==> config.mk <==
export PLATFORM = asap7
export DESIGN_NAME = rs_issue_queue
export DESIGN_NICKNAME = d
export VERILOG_FILES = /design/src/rtl/rs_issue_queue.sv
export SDC_FILE = /design/constraint.sdc
export NUM_CORES = 1
export LEC_CHECK = 0
export BUFFER_PORTS_ARGS = -buffer_cell BUFx4_ASAP7_75t_R
export CORE_MARGIN = 1
export CORE_UTILIZATION = 40
export CORNER = TC
export CTS_CLUSTER_DIAMETER = 50
export DETAILED_ROUTE_END_ITERATION = 10
export SETUP_SLACK_MARGIN = 30.0
export SLEW_MARGIN = 5
export SYNTH_ARGS = -nofsm -noshare
export SYNTH_HDL_FRONTEND = slang
export SYNTH_SLANG_ARGS = --single-unit
==> constraint.sdc <==
# times in ps, capacitances in fF
create_clock -name clk -period 460 [get_ports clk]
set_input_delay 0 -clock clk [delete_from_list [all_inputs] [get_ports clk]]
set_output_delay 0 -clock clk [all_outputs]
set_load 2 [all_outputs]
==> src/rtl/rs_issue_queue.sv <==
// rs_issue_queue: single reservation station for one functional-unit group.
// Buffers dispatched uops until both source tags are ready, then offers the
// oldest ready entry to the FU.
//
// Ports:
//   clk, rst_n            core clock, async active-low reset
//   flush                 synchronous squash of every entry
//   disp_*                dispatch uop in (valid/ready handshake)
//   wb_valid, wb_preg     wakeup broadcast of a tag becoming ready
//   sel_*                 oldest ready uop out (valid/ready handshake)
//   count                 number of occupied entries
//
// rs_entry holds one slot: payload, tags, and per-source ready bits. It
// snoops the wakeup bus and is allocated/freed by the top level.

module rs_entry #(
    parameter int PREG_W = 6,
    parameter int OP_W   = 8
) (
    input  logic              clk,
    input  logic              rst_n,
    input  logic              flush,
    input  logic              alloc,
    input  logic              issue,
    input  logic [OP_W-1:0]   d_op,
    input  logic [PREG_W-1:0] d_src1,
    input  logic [PREG_W-1:0] d_src2,
    input  logic [PREG_W-1:0] d_dst,
    input  logic              d_rdy1,
    input  logic              d_rdy2,
    input  logic              wb_valid,
    input  logic [PREG_W-1:0] wb_preg,
    output logic              valid,
    output logic              ready,
    output logic [OP_W-1:0]   op,
    output logic [PREG_W-1:0] src1,
    output logic [PREG_W-1:0] src2,
    output logic [PREG_W-1:0] dst
);
    logic rdy1, rdy2;

    always_ff @(posedge clk or negedge rst_n) begin
        if (!rst_n) begin
            valid <= 1'b0;
            op    <= '0;
            src1  <= '0;
            src2  <= '0;
            dst   <= '0;
            rdy1  <= 1'b0;
            rdy2  <= 1'b0;
        end else if (flush) begin
            valid <= 1'b0;
        end else if (alloc) begin
            // Wakeup broadcast in the dispatch cycle is folded in here so the
            // tag is not missed.
            valid <= 1'b1;
            op    <= d_op;
            src1  <= d_src1;
            src2  <= d_src2;
            dst   <= d_dst;
            rdy1  <= d_rdy1 | (wb_valid && (wb_preg == d_src1));
            rdy2  <= d_rdy2 | (wb_valid && (wb_preg == d_src2));
        end else begin
            if (issue)
                valid <= 1'b0;
            if (valid && wb_valid && (wb_preg == src1))
                rdy1 <= 1'b1;
            if (valid && wb_valid && (wb_preg == src2))
                rdy2 <= 1'b1;
        end
    end

    assign ready = valid && rdy1 && rdy2;
endmodule

module rs_issue_queue #(
    parameter  int RS_ENTRIES = 8,
    parameter  int PREG_W     = 6,
    parameter  int OP_W       = 8,
    localparam int CNT_W      = $clog2(RS_ENTRIES + 1)
) (
    input  logic              clk,
    input  logic              rst_n,
    input  logic              flush,
    input  logic              disp_valid,
    output logic              disp_ready,
    input  logic [OP_W-1:0]   disp_op,
    input  logic [PREG_W-1:0] disp_src1,
    input  logic [PREG_W-1:0] disp_src2,
    input  logic              disp_src1_rdy,
    input  logic              disp_src2_rdy,
    input  logic [PREG_W-1:0] disp_dst,
    input  logic              wb_valid,
    input  logic [PREG_W-1:0] wb_preg,
    output logic              sel_valid,
    input  logic              sel_ready,
    output logic [OP_W-1:0]   sel_op,
    output logic [PREG_W-1:0] sel_src1,
    output logic [PREG_W-1:0] sel_src2,
    output logic [PREG_W-1:0] sel_dst,
    output logic [CNT_W-1:0]  count
);
    logic [RS_ENTRIES-1:0]             e_valid, e_ready;
    logic [RS_ENTRIES-1:0]             free_oh, alloc_oh, sel_oh, issue_oh;
    logic [RS_ENTRIES-1:0][OP_W-1:0]   e_op;
    logic [RS_ENTRIES-1:0][PREG_W-1:0] e_src1, e_src2, e_dst;
    // older[i][j] set: entry i was dispatched before entry j.
    logic [RS_ENTRIES-1:0][RS_ENTRIES-1:0] older;
    logic accept, issue;

    assign disp_ready = (count < CNT_W'(RS_ENTRIES));
    assign sel_valid  = |e_ready;
    assign accept     = disp_valid && disp_ready && !flush;
    assign issue      = sel_valid && sel_ready && !flush;

    // Lowest-index free slot; count < RS_ENTRIES guarantees one exists.
    assign free_oh  = ~e_valid & (e_valid + RS_ENTRIES'(1));
    assign alloc_oh = accept ? free_oh : '0;
    assign issue_oh = issue ? sel_oh : '0;

    rs_entry #(.PREG_W(PREG_W), .OP_W(OP_W)) u_entry [RS_ENTRIES-1:0] (
        .clk      (clk),
        .rst_n    (rst_n),
        .flush    (flush),
        .alloc    (alloc_oh),
        .issue    (issue_oh),
        .d_op     (disp_op),
        .d_src1   (disp_src1),
        .d_src2   (disp_src2),
        .d_dst    (disp_dst),
        .d_rdy1   (disp_src1_rdy),
        .d_rdy2   (disp_src2_rdy),
        .wb_valid (wb_valid),
        .wb_preg  (wb_preg),
        .valid    (e_valid),
        .ready    (e_ready),
        .op       (e_op),
        .src1     (e_src1),
        .src2     (e_src2),
        .dst      (e_dst)
    );

    // An entry wins when no other ready entry is older than it.
    for (genvar i = 0; i < RS_ENTRIES; i++) begin : g_sel
        logic [RS_ENTRIES-1:0] older_than_i;
        for (genvar j = 0; j < RS_ENTRIES; j++) begin : g_col
            assign older_than_i[j] = older[j][i];
        end
        assign sel_oh[i] = e_ready[i] && !(|(older_than_i & e_ready));
    end

    always_comb begin
        sel_op   = '0;
        sel_src1 = '0;
        sel_src2 = '0;
        sel_dst  = '0;
        for (int i = 0; i < RS_ENTRIES; i++) begin
            if (sel_oh[i]) begin
                sel_op   = e_op[i];
                sel_src1 = e_src1[i];
                sel_src2 = e_src2[i];
                sel_dst  = e_dst[i];
            end
        end
    end

    // A newly allocated slot becomes younger than everything else. Stale
    // bits of free slots are harmless: only ready (hence valid) entries
    // participate in select, and reallocation rewrites the row and column.
    always_ff @(posedge clk or negedge rst_n) begin
        if (!rst_n) begin
            older <= '0;
        end else begin
            for (int i = 0; i < RS_ENTRIES; i++) begin
                for (int j = 0; j < RS_ENTRIES; j++) begin
                    if (alloc_oh[i])
                        older[i][j] <= 1'b0;
                    else if (alloc_oh[j])
                        older[i][j] <= 1'b1;
                end
            end
        end
    end

    always_ff @(posedge clk or negedge rst_n) begin
        if (!rst_n)
            count <= '0;
        else if (flush)
            count <= '0;
        else begin
            case ({accept, issue})
                2'b10:   count <= count + CNT_W'(1);
                2'b01:   count <= count - CNT_W'(1);
                default: count <= count;
            endcase
        end
    end
endmodule

==> flow_metrics.tcl, run 1 <==
set metrics [dict create \
    synth.yosys.seq_area_share_pct 47.15 \
    r2r_end "u_entry[4].dst[0]$_DFFE_PN0P_" \
    drt-initial-drc-count 500 \
    tns_ps -17.41 \
    drc 0 \
    rows 89 \
    via_count 17835 \
    crit_fanout 8 \
    clk_latency_ps 90 \
    syn_inst 1495 \
    die_width_um 26.23 \
    synth_seq_cells 292 \
    viasPerCell 8.238 \
    ios 72 \
    cts-root-buf "BUFx8" \
    clk_pin_slew_ps 19 \
    fin_crit_sh_pct 101.0 \
    holdPathStages 5 \
    postRouteAntennaNets 0 \
    clkPwrFrac_pct 29.3 \
    r2r-start "count[3]$_DFFE_PN0P_" \
    gp_congestion 0.6053 \
    die_h_um 26.23 \
    hp-start "disp_op[7]" \
    dieArea_um2 687.8 \
    power.density_mw_per_mm2 7216 \
    worstSetupPathType "flop to output pin" \
    required_ps 460 \
    slew_headroom_pct 18.96 \
    synth_cell_types 39 \
    drive_above_1_share_pct 30.50 \
    cap_violations 0 \
    p_switching_mw 0.5976 \
    drt_wl_total_um 6804 \
    cts_sinks 292 \
    reg2reg_slack_ps 51 \
    fmax_ghz 2.151 \
    swShare_pct 29.70 \
    dp_hpwl_um 4166 \
    p_int_mw 1.415 \
    hp-class "input port to flop" \
    routedWlPerCell_um 3.143 \
    power_leakage_nw 237.5 \
    grt_overflow 0 \
    violations "setup timing" \
    finalSetupViolCount 8 \
    setup_ws_ps -4.807 \
    drv_slew 0 \
    peakVddDrop_uv 3391 \
    fin_util_pct 47.97 \
    dr.pass1.iters 4 \
    grt_max_degree 93 \
    period_minus_slack_ps 464.8 \
    synth_area_um2 234.8 \
    rsz0062_at_grt "true" \
    rr_worst_depth 8 \
    grtUsageTotal_pct 11.50 \
    synth_area_per_cell_um2 0.1570 \
    hold_end "u_entry[2].op[7]$_DFFE_PN0P_" \
    routed-wl-m4_um 854 \
    grt_pass1_vias 15227 \
    htreeDepth 1 \
    cts_made_buffers 18 \
    n_antenna_cell 0 \
    grt_pass1_wl_um 9733 \
    end_kind "output pin" \
    outcome "finished with violations" \
    core-area_um2 581.3 \
    wl_m2_um 2507 \
    cp-start-kind "flop" \
    finalPower_mw 2.012 \
    port_buffers 71 \
    hold_violations 0 \
    nNetsFinal 2018 \
    clockBufferDepth 3 \
    area_delta_synth_final_pct 18.79 \
    seq_power_share_pct 44.9 \
    finClkSkew_ps 8.962 \
    route.m3.wl_um 3265 \
    cp.arrival_ps 465 \
    cts_tree "done" \
    tightest_slew_ps 259.3 \
    pwr-share-comb_pct 25.8 \
    yosys_warnings 1 \
    initial_core_util_pct 40.38 \
]
==> layout make-up <==
class	instances	area [µm²]
Timing Repair Buffer	302	28.80
Inverter	24	1.050
Tap cell	178	5.190
Multi-Input combinational cell	1047	113.2
Tie cell	292	12.77
Clock buffer	29	7.086
Fill cell	2895	302.5
Sequential cell	292	110.7
Clock inverter	1	0.07290
==> placed cells by master, fill, tap and decap left out, drive strengths merged, types with 16 or more instances in the layout <==
cell and n:
BUF 331, DFFASRHQN 292, TIEHI 292, AO21 274
NOR2 218, XNOR2 111, AOI21 61, OR4 58
OA211 57, OR3 36, OA21 30, OA22 29
AO221 26, OAI22 26, INV 25, NAND2 23
OR5 17, AND3 16
==> worst max-delay path, cell delays in order (launching register included) <==
cell         delay, ps
DFFASRHQNx1         79
OR3x2               38
OAI21x1             14
OR4x2               67
BUFx6f              34
OA21x2              26
OA22x2              25
OA211x2             38
OAI22x1             22
BUFx4f              27
==> how the worst max path moves through the flow <==
stage                                            start                    to  slack (ps)  cells after the start
after floorplan           u_entry[6].valid$_DFFE_PN0P_  count[2]$_DFFE_PN0P_          65                     11
after global placement    u_entry[4].valid$_DFFE_PN0P_           sel_src1[0]          70                      9
after detailed placement  u_entry[4].valid$_DFFE_PN0P_  count[2]$_DFFE_PN0P_          65                     10
after CTS                 u_entry[4].valid$_DFFE_PN0P_            sel_dst[1]          -5                     10
after global routing       u_entry[6].rdy2$_DFFE_PN0P_           sel_src1[0]         -15                      9
final                      u_entry[0].rdy1$_DFFE_PN0P_           sel_src1[0]          -5                      9
==> metrics by stage <==
stage,instances,setup slack [ps],area [µm²],hold slack (ps)
finish,2165,-4.807,278.9,2.147
CTS,2155,-5.215,277.4,0.2708
floorplan,1786,65.47,247.5,-21.16
global placement,1954,69.67,254.8,13.12
detailed placement,1954,64.65,254.8,12.41
global route,2165,-15.17,278.9,0.1629
==> metal layers <==
| metal | GRT usage (%) | vias to the layer above | part of all wire [%] |
|---|---|---|---|
| M1 | - | 5968 | - |
| M2 | 28.26 | 10264 | 37 |
| M3 | 22.99 | 1437 | 48 |
| M4 | 2.713 | 160 | 13 |
| M5 | 2.188 | 4 | 2.4 |
| M6 | 0.1078 | 2 | 0.12 |
| M7 | 0.08052 | - | 0.073 |
==> Yosys cell counts <==
library cell  number  area (µm²)
AND5x1             3      0.3499
AOI211x1           6       1.050
OR2x2             10      0.8748
OA22x2            29       4.228
AO221x1           26       3.791
BUFx6f             3      0.4374
AND2x2            10      0.8748
BUFx2            111       8.092
NOR3x2             1      0.2916
BUFx3             18       1.575
AO21x1           274       23.97
OR4x1             55       5.613
OA211x2           57       6.648
AND2x4             2      0.2916
AND4x2             1      0.1166
NAND2x1           18       1.575
FAx1               1      0.2041
OAI21x1            5      0.5832
NAND2x2            2      0.2916
AOI22x1            6      0.8748
NOR3x1             3      0.4811
INVx1             24       1.050
AND5x2             1      0.2916
OR3x1             36       3.149
BUFx4f             1      0.1166
BUFx12f            4       1.050
AND4x1             8      0.8165
OAI22x1           26       3.791
NAND3x1            2      0.3208
DFFASRHQNx1      292       110.7
NOR2x1           218       19.07
OR5x1             17       1.983
OA33x2             3      0.4374
XNOR2x2          111       17.80
OR4x2              3      0.3499
AND3x1            16       1.400
OA21x2            30       3.062
AOI21x1           61       7.115
TIEHIx1            1     0.04374
==> sequential cells by signal, indices dropped and copies added, names as in the netlist <==
| signal | cells |
|---|---|
| u_entry.op | 64 |
| g_sel.older_than_i | 56 |
| u_entry.dst | 48 |
| u_entry.src1 | 48 |
| u_entry.src2 | 48 |
| u_entry.rdy1 | 8 |
| u_entry.rdy2 | 8 |
| u_entry.valid | 8 |
| count | 4 |
==> cells by family (layout without fill, tap and decap cells) <==
group	count (synthesis)	in the layout	share of synthesized area, %
compound gates	523	523	23.66
xor+xnor	111	111	7.583
fa+ha+maj	1	1	0.08695
buf+inv	161	356	5.248
flops	292	292	47.15
other cells	1	292	0.01863
simple gates	406	412	16.25
==> power groups by stage <==
stage / Clock (mW) / Combinational, mW / Sequential [mW]
final: 0.590 / 0.519 / 0.904
after global routing: 0.612 / 0.541 / 0.909
after CTS: 0.591 / 0.514 / 0.903
after detailed placement: 0 / 0.461 / 0.921
after global placement: 0 / 0.458 / 0.921
after floorplan: 0 / 0.369 / 0.900
==> repair_timing <==
item | in CTS | in global routing
endpoints found under the setup margin | 26 | 26
pin swaps | 39 | 71
cloned | 8 | 1
setup buffers | 35 | 8
endpoints found under the hold margin | 387 | 1
hold buffers | 128 | 1
No activity file was read; power rests on OpenSTA's default activity.
==> run 2: changes to the inputs <==
--- a/config.mk
+++ b/config.mk
@@ -6,9 +6,12 @@
 export NUM_CORES = 1
 export LEC_CHECK = 0
 export BUFFER_PORTS_ARGS = -buffer_cell BUFx4_ASAP7_75t_R
+export CAP_MARGIN = 20
+export CORE_ASPECT_RATIO = 1.4
 export CORE_MARGIN = 1
 export CORE_UTILIZATION = 40
 export CORNER = TC
+export CTS_BUF_LIST = BUFx8_ASAP7_75t_R BUFx16f_ASAP7_75t_R
 export CTS_CLUSTER_DIAMETER = 50
 export DETAILED_ROUTE_END_ITERATION = 10
 export SETUP_SLACK_MARGIN = 30.0
==> run 2 against run 1 <==
Compared with the run above: the flow still finishes with violations (setup timing); sequential share of layout area is 0.17 points higher; setup slack worse by 9.9 ps; count of clock-buffer cells in the layout shrank 9; highest routed layer is now M5; sequential power is essentially flat; global-route usage is 0.36 points higher.
==> flow_metrics.tcl, run 2 (same netlist as run 1, synthesis figures left out) <==
set metrics [dict create \
    outcome "finished with violations" \
    violations "setup timing" \
    hp-class "input port to flop" \
    multiInputGateArea_um2 113.0 \
    finClkSkew_ps 8.746 \
    routedWlPerCell_um 3.156 \
    tns_ps -147.0 \
    grt_pass1_wl_um 9939 \
    drc 0 \
    crit_chain "OR3x2 > OA22x2 > OA211x2 > AND2x2 > AO21x1 > OAI22x1 > BUFx4f" \
    die_width_um 22.47 \
    cp.arrival_ps 475 \
    die_h_um 30.66 \
    clockBufferDepth 3 \
    fin_cells 2190 \
    dr.pass1.iters 4 \
    crit_fanout 27 \
    viasPerCell 8.087 \
    cap_violations 0 \
    drv_slew 0 \
    top_register "u_entry.op" \
    tightest_slew_ps 226.4 \
    dpl_worst_slack_ps 30.33 \
    cts_tree "done" \
    via_count 17711 \
    area_delta_synth_final_pct 18.28 \
    fin_util_pct 47.98 \
    clk_latency_ps 88 \
    fin_crit_sh_pct 103.2 \
    setup_ws_ps -14.70 \
    worstSetupPathType "flop to output pin" \
    layout_common_cells "DFFASRHQNx1, TIEHIx1, AO21x1, NOR2x1, BUFx2" \
    dp.cells 1979 \
    path_delay_family "compound AO/OA/AOI/OAI gates" \
    dp_hpwl_um 4283 \
    power.density_mw_per_mm2 7049 \
    slowest_stage "DFFASRHQNx1" \
    core-area_um2 578.7 \
    ios 72 \
    cts_sinks 292 \
    power_leakage_nw 232.5 \
    end_kind "output pin" \
    cts_made_buffers 17 \
    gp_congestion 0.6295 \
    peakVddDrop_uv 2847 \
    rows 105 \
    required_ps 460 \
    cts-root-buf "BUFx8" \
    slew_headroom_pct 29.26 \
    grt_overflow 0 \
    finalSetupViolCount 26 \
    whs_ps 3.039 \
    grt_max_degree 97 \
    postRouteAntennaNets 0 \
    drt-initial-drc-count 431 \
    rsz0062_at_grt "true" \
    grtUsageTotal_pct 11.86 \
    period_minus_slack_ps 474.7 \
    seqCellArea_um2 110.7 \
    crit_path_max_incr_delay_ps 79 \
    hold_violations 0 \
    dieArea_um2 689.1 \
    largest_reg_flops 64 \
    cp_num_buf_inv 1 \
    nNetsFinal 2011 \
    n_antenna_cell 0 \
    fmax_ghz 2.107 \
    port_buffers 71 \
    drt_wl_total_um 6911 \
    grt_pass1_vias 15499 \
    clk_pin_slew_ps 18 \
    initial_core_util_pct 40.57 \
    cp-start-kind "flop" \
    drive_above_1_share_pct 30.35 \
    fill_cells 2969 \
    htreeDepth 1 \
]
run 2: cell count changes in the layout (fill, tap and decap cells not counted), sizes merged:
cell	before	now
BUF	331	318
INV	25	33
NAND2	23	21
run 2: layer usage:
metal  up-vias  routed length, µm  track usage [%]
M1        5952                  -                -
M2       10357               2304            25.94
M3        1236               3704            26.81
M4         166                635            1.450
M5           0                268            3.122
M6           0                  0                0
M7           -                  0                0
run 2: final cells by class:
| cell class | count | area share (%) |
|---|---|---|
| clock buffer | 20 | 1.995 |
| clock inverter | 9 | 0.2205 |
| inverter | 24 | 0.3781 |
| multi-input combinational | 1045 | 40.70 |
| sequential | 292 | 39.86 |
| tap | 210 | 2.205 |
| tie | 292 | 4.600 |
| timing repair buffer | 298 | 10.03 |
run 2: timing repair:
| action | in CTS | in global routing |
|---|---|---|
| setup endpoints to repair | 26 | 34 |
| cloned | 4 | 0 |
| hold buffers | 130 | 2 |
| pin swaps | 67 | 20 |
| setup buffers | 44 | 2 |
| hold endpoints to repair | 332 | 7 |
run 2: worst min-delay path: cells and delay by family:
family | cells | cell delay [ps]
compound gates | 1 | 25
buf+inv | 4 | 81
run 2: path summary, 6_finish.rpt:
check / depth (start not counted) / end / slack, ps / from
max in group asynchronous: 7 / u_entry[3].valid$_DFFE_PN0P_ / 359 / rst_n
min: 5 / u_entry[0].op[7]$_DFFE_PN0P_ / 3 / disp_op[7]
max: 7 / sel_src1[3] / -15 / u_entry[2].rdy2$_DFFE_PN0P_
min reg2reg: 1 / g_sel[2].older_than_i[3]$_DFFE_PN0P_ / 58 / g_sel[2].older_than_i[3]$_DFFE_PN0P_
min in group asynchronous: 6 / u_entry[1].op[1]$_DFFE_PN0P_ / 11 / rst_n
max reg2reg: 10 / u_entry[7].op[5]$_DFFE_PN0P_ / 28 / u_entry[1].valid$_DFFE_PN0P_
run 2: through the flow:
stage	instance area [µm²]	power [mW]
4_1_cts	277.1	1.954
5_1_grt	277.7	2.002
6_report	277.7	1.957
3_5_place_dp	254.9	1.386
3_3_place_gp	254.9	1.382
2_1_floorplan	247.5	1.269
run 2: power by group:
group	switching, mW	internal [mW]
Clock	0.273	0.260
Sequential	0.0981	0.803
Combinational	0.234	0.289
==> run 3: changes to the inputs <==
==> constraint.sdc (replaced) <==
# times in ps, capacitances in fF
create_clock -name clk -period 549 [get_ports clk]
set_input_delay 0 -clock clk [delete_from_list [all_inputs] [get_ports clk]]
set_output_delay 0 -clock clk [all_outputs]
set_load 2 [all_outputs]
==> run 3 against run 2 <==
Compared with the run above: the flow now finishes without violations; sequential power decreased by 16%; via count down 2.8%; cell count down 2.6%; setup slack better by 45 ps; global-route usage fell by 0.49 points; first-iteration DRC count is 13% lower; critical path type unchanged; largest cell class unchanged; highest routed layer unchanged.
==> flow_metrics.tcl, run 3 (same netlist as run 1, synthesis figures left out) <==
set metrics [dict create \
    clk_latency_ps 88 \
    ios 72 \
    clockBufferDepth 3 \
    viasPerCell 8.075 \
    grt_pass1_wl_um 9620 \
    crit_path_max_incr_delay_ps 96 \
    reg2reg_slack_ps 78 \
    clk_pin_slew_ps 19 \
    drc 0 \
    cp-start-kind "flop" \
    power_leakage_nw 216.5 \
    via_count 17215 \
    setup_ws_ps 30.72 \
    hp-class "input port to flop" \
    die_width_um 22.47 \
    dpl_worst_slack_ps 99.81 \
    tns_ps 0 \
    gp_congestion 0.5862 \
    rows 105 \
    drt_wl_total_um 6612 \
    finalSetupViolCount 0 \
    cap_violations 0 \
    top_register "u_entry.op" \
    cp_num_buf_inv 2 \
    drt-initial-drc-count 376 \
    outcome "finished clean" \
    tightest_slew_ps 270.3 \
    dp_hpwl_um 4104 \
    die_h_um 30.66 \
    port_buffers 71 \
    grtUsageTotal_pct 11.37 \
    r2r_end "u_entry[6].dst[1]$_DFFE_PN0P_" \
    n_antenna_cell 0 \
    hold_violations 0 \
    cts_tree "done" \
    layout_common_cells "DFFASRHQNx1, TIEHIx1, AO21x1, NOR2x1, BUFx2" \
    slowest_stage "DFFASRHQNx1" \
    postRouteAntennaNets 0 \
    cts_sinks 292 \
    fill_cells 2950 \
    grt_pass1_vias 15068 \
    worstSetupPathType "flop to output pin" \
    r2r-start "u_entry[1].valid$_DFFE_PN0P_" \
    htreeDepth 1 \
    finClkSkew_ps 9.210 \
    rsz0062_at_grt "false" \
    dieArea_um2 689.1 \
    required_ps 549 \
    cts_made_buffers 17 \
    crit_path_start "u_entry[4].rdy2$_DFFE_PN0P_" \
    drv_slew 0 \
    fmax_ghz 1.929 \
    crit_chain "OR4x1 > OA21x2 > AND3x1 > NAND3x1 > BUFx3 > OA211x2 > OA211x2 > OAI22x1 > BUFx4" \
    grt_max_degree 103 \
    crit_cells 9 \
    core-area_um2 578.7 \
    area_delta_synth_final_pct 15.20 \
    initial_core_util_pct 40.57 \
    power.density_mw_per_mm2 5941 \
    grt_overflow 0 \
    path_delay_family "compound AO/OA/AOI/OAI gates" \
    end_kind "output pin" \
    cts-root-buf "BUFx8" \
    period_minus_slack_ps 518.3 \
    path_common_cell "OA211x2" \
    cp.arrival_ps 518 \
    slew_headroom_pct 15.53 \
    crit_fanout 19 \
    dr.pass1.iters 4 \
    peakVddDrop_uv 2404 \
    fin_crit_sh_pct 94.40 \
    routedWlPerCell_um 3.101 \
    rr_worst_depth 10 \
    nNetsFinal 1954 \
    largest_reg_flops 64 \
    finalPower_mw 1.607 \
    cp-endpoint "sel_src2[4]" \
    drive_above_1_share_pct 27.63 \
]
run 3: cell type report:
class	count	area, µm²	area share [%]
Multi-Input combinational cell	1042	112.0	41.40
Inverter	24	1.050	0.3882
Sequential cell	292	110.7	40.93
Clock buffer	18	5.190	1.919
Tap cell	210	6.124	2.264
Timing Repair Buffer	244	21.83	8.071
Clock inverter	10	0.8311	0.3073
Tie cell	292	12.77	4.723
run 3: where the power goes:
part           switching [mW]  internal (mW)  total, mW
logic                   0.182          0.234      0.416
clock network           0.224          0.206      0.430
registers              0.0877          0.673      0.761
run 3: repair_timing:
action	CTS	global route
hold buffers	124	0
endpoints found under the hold margin	336	0
pin swaps	1	1
endpoints found under the setup margin	26	24
setup buffers	11	7
cloned	1	0
run 3: worst min path at each step:
stage	from	endpoint	cells past startpoint
floorplan	rst_n	count[0]$_DFFE_PN0P_	0
global route	disp_dst[4]	u_entry[7].dst[4]$_DFFE_PN0P_	5
CTS	disp_op[3]	u_entry[4].op[3]$_DFFE_PN0P_	5
finish	disp_dst[2]	u_entry[7].dst[2]$_DFFE_PN0P_	5
detailed placement	rst_n	u_entry[2].dst[5]$_DFFE_PN0P_	1
global placement	rst_n	u_entry[4].dst[5]$_DFFE_PN0P_	1
run 3: worst reg2reg max path, stage delays in order, from the launching register on:
cell,delay [ps]
DFFASRHQNx1,81
BUFx3,36
BUFx3,26
OR4x1,59
OR3x1,44
NOR3x1,22
AND2x2,47
BUFx6f,53
NOR2x1,48
AO21x1,25
BUFx2,19
run 3: metrics by stage:
step / utilization, % / hold WS (ps) / area, µm² / std cells
after global placement: 43.77 / 23.76 / 253.3 / 1961
after global routing: 46.73 / 0.3276 / 270.4 / 2132
after floorplan: - / -21.16 / 247.5 / 1786
final: 46.73 / 2.462 / 270.4 / 2132
after detailed placement: 43.77 / 23.31 / 253.3 / 1961
after CTS: 46.61 / 0.3597 / 269.7 / 2125
run 3: per-layer routing:
layer	vias up	global-route usage (%)	routed length, µm
M6	0	0	0
M7	-	0	0
M3	1138	26.06	3609
M4	112	1.456	547
M1	5835	-	-
M5	0	1.780	138
M2	10130	25.46	2316
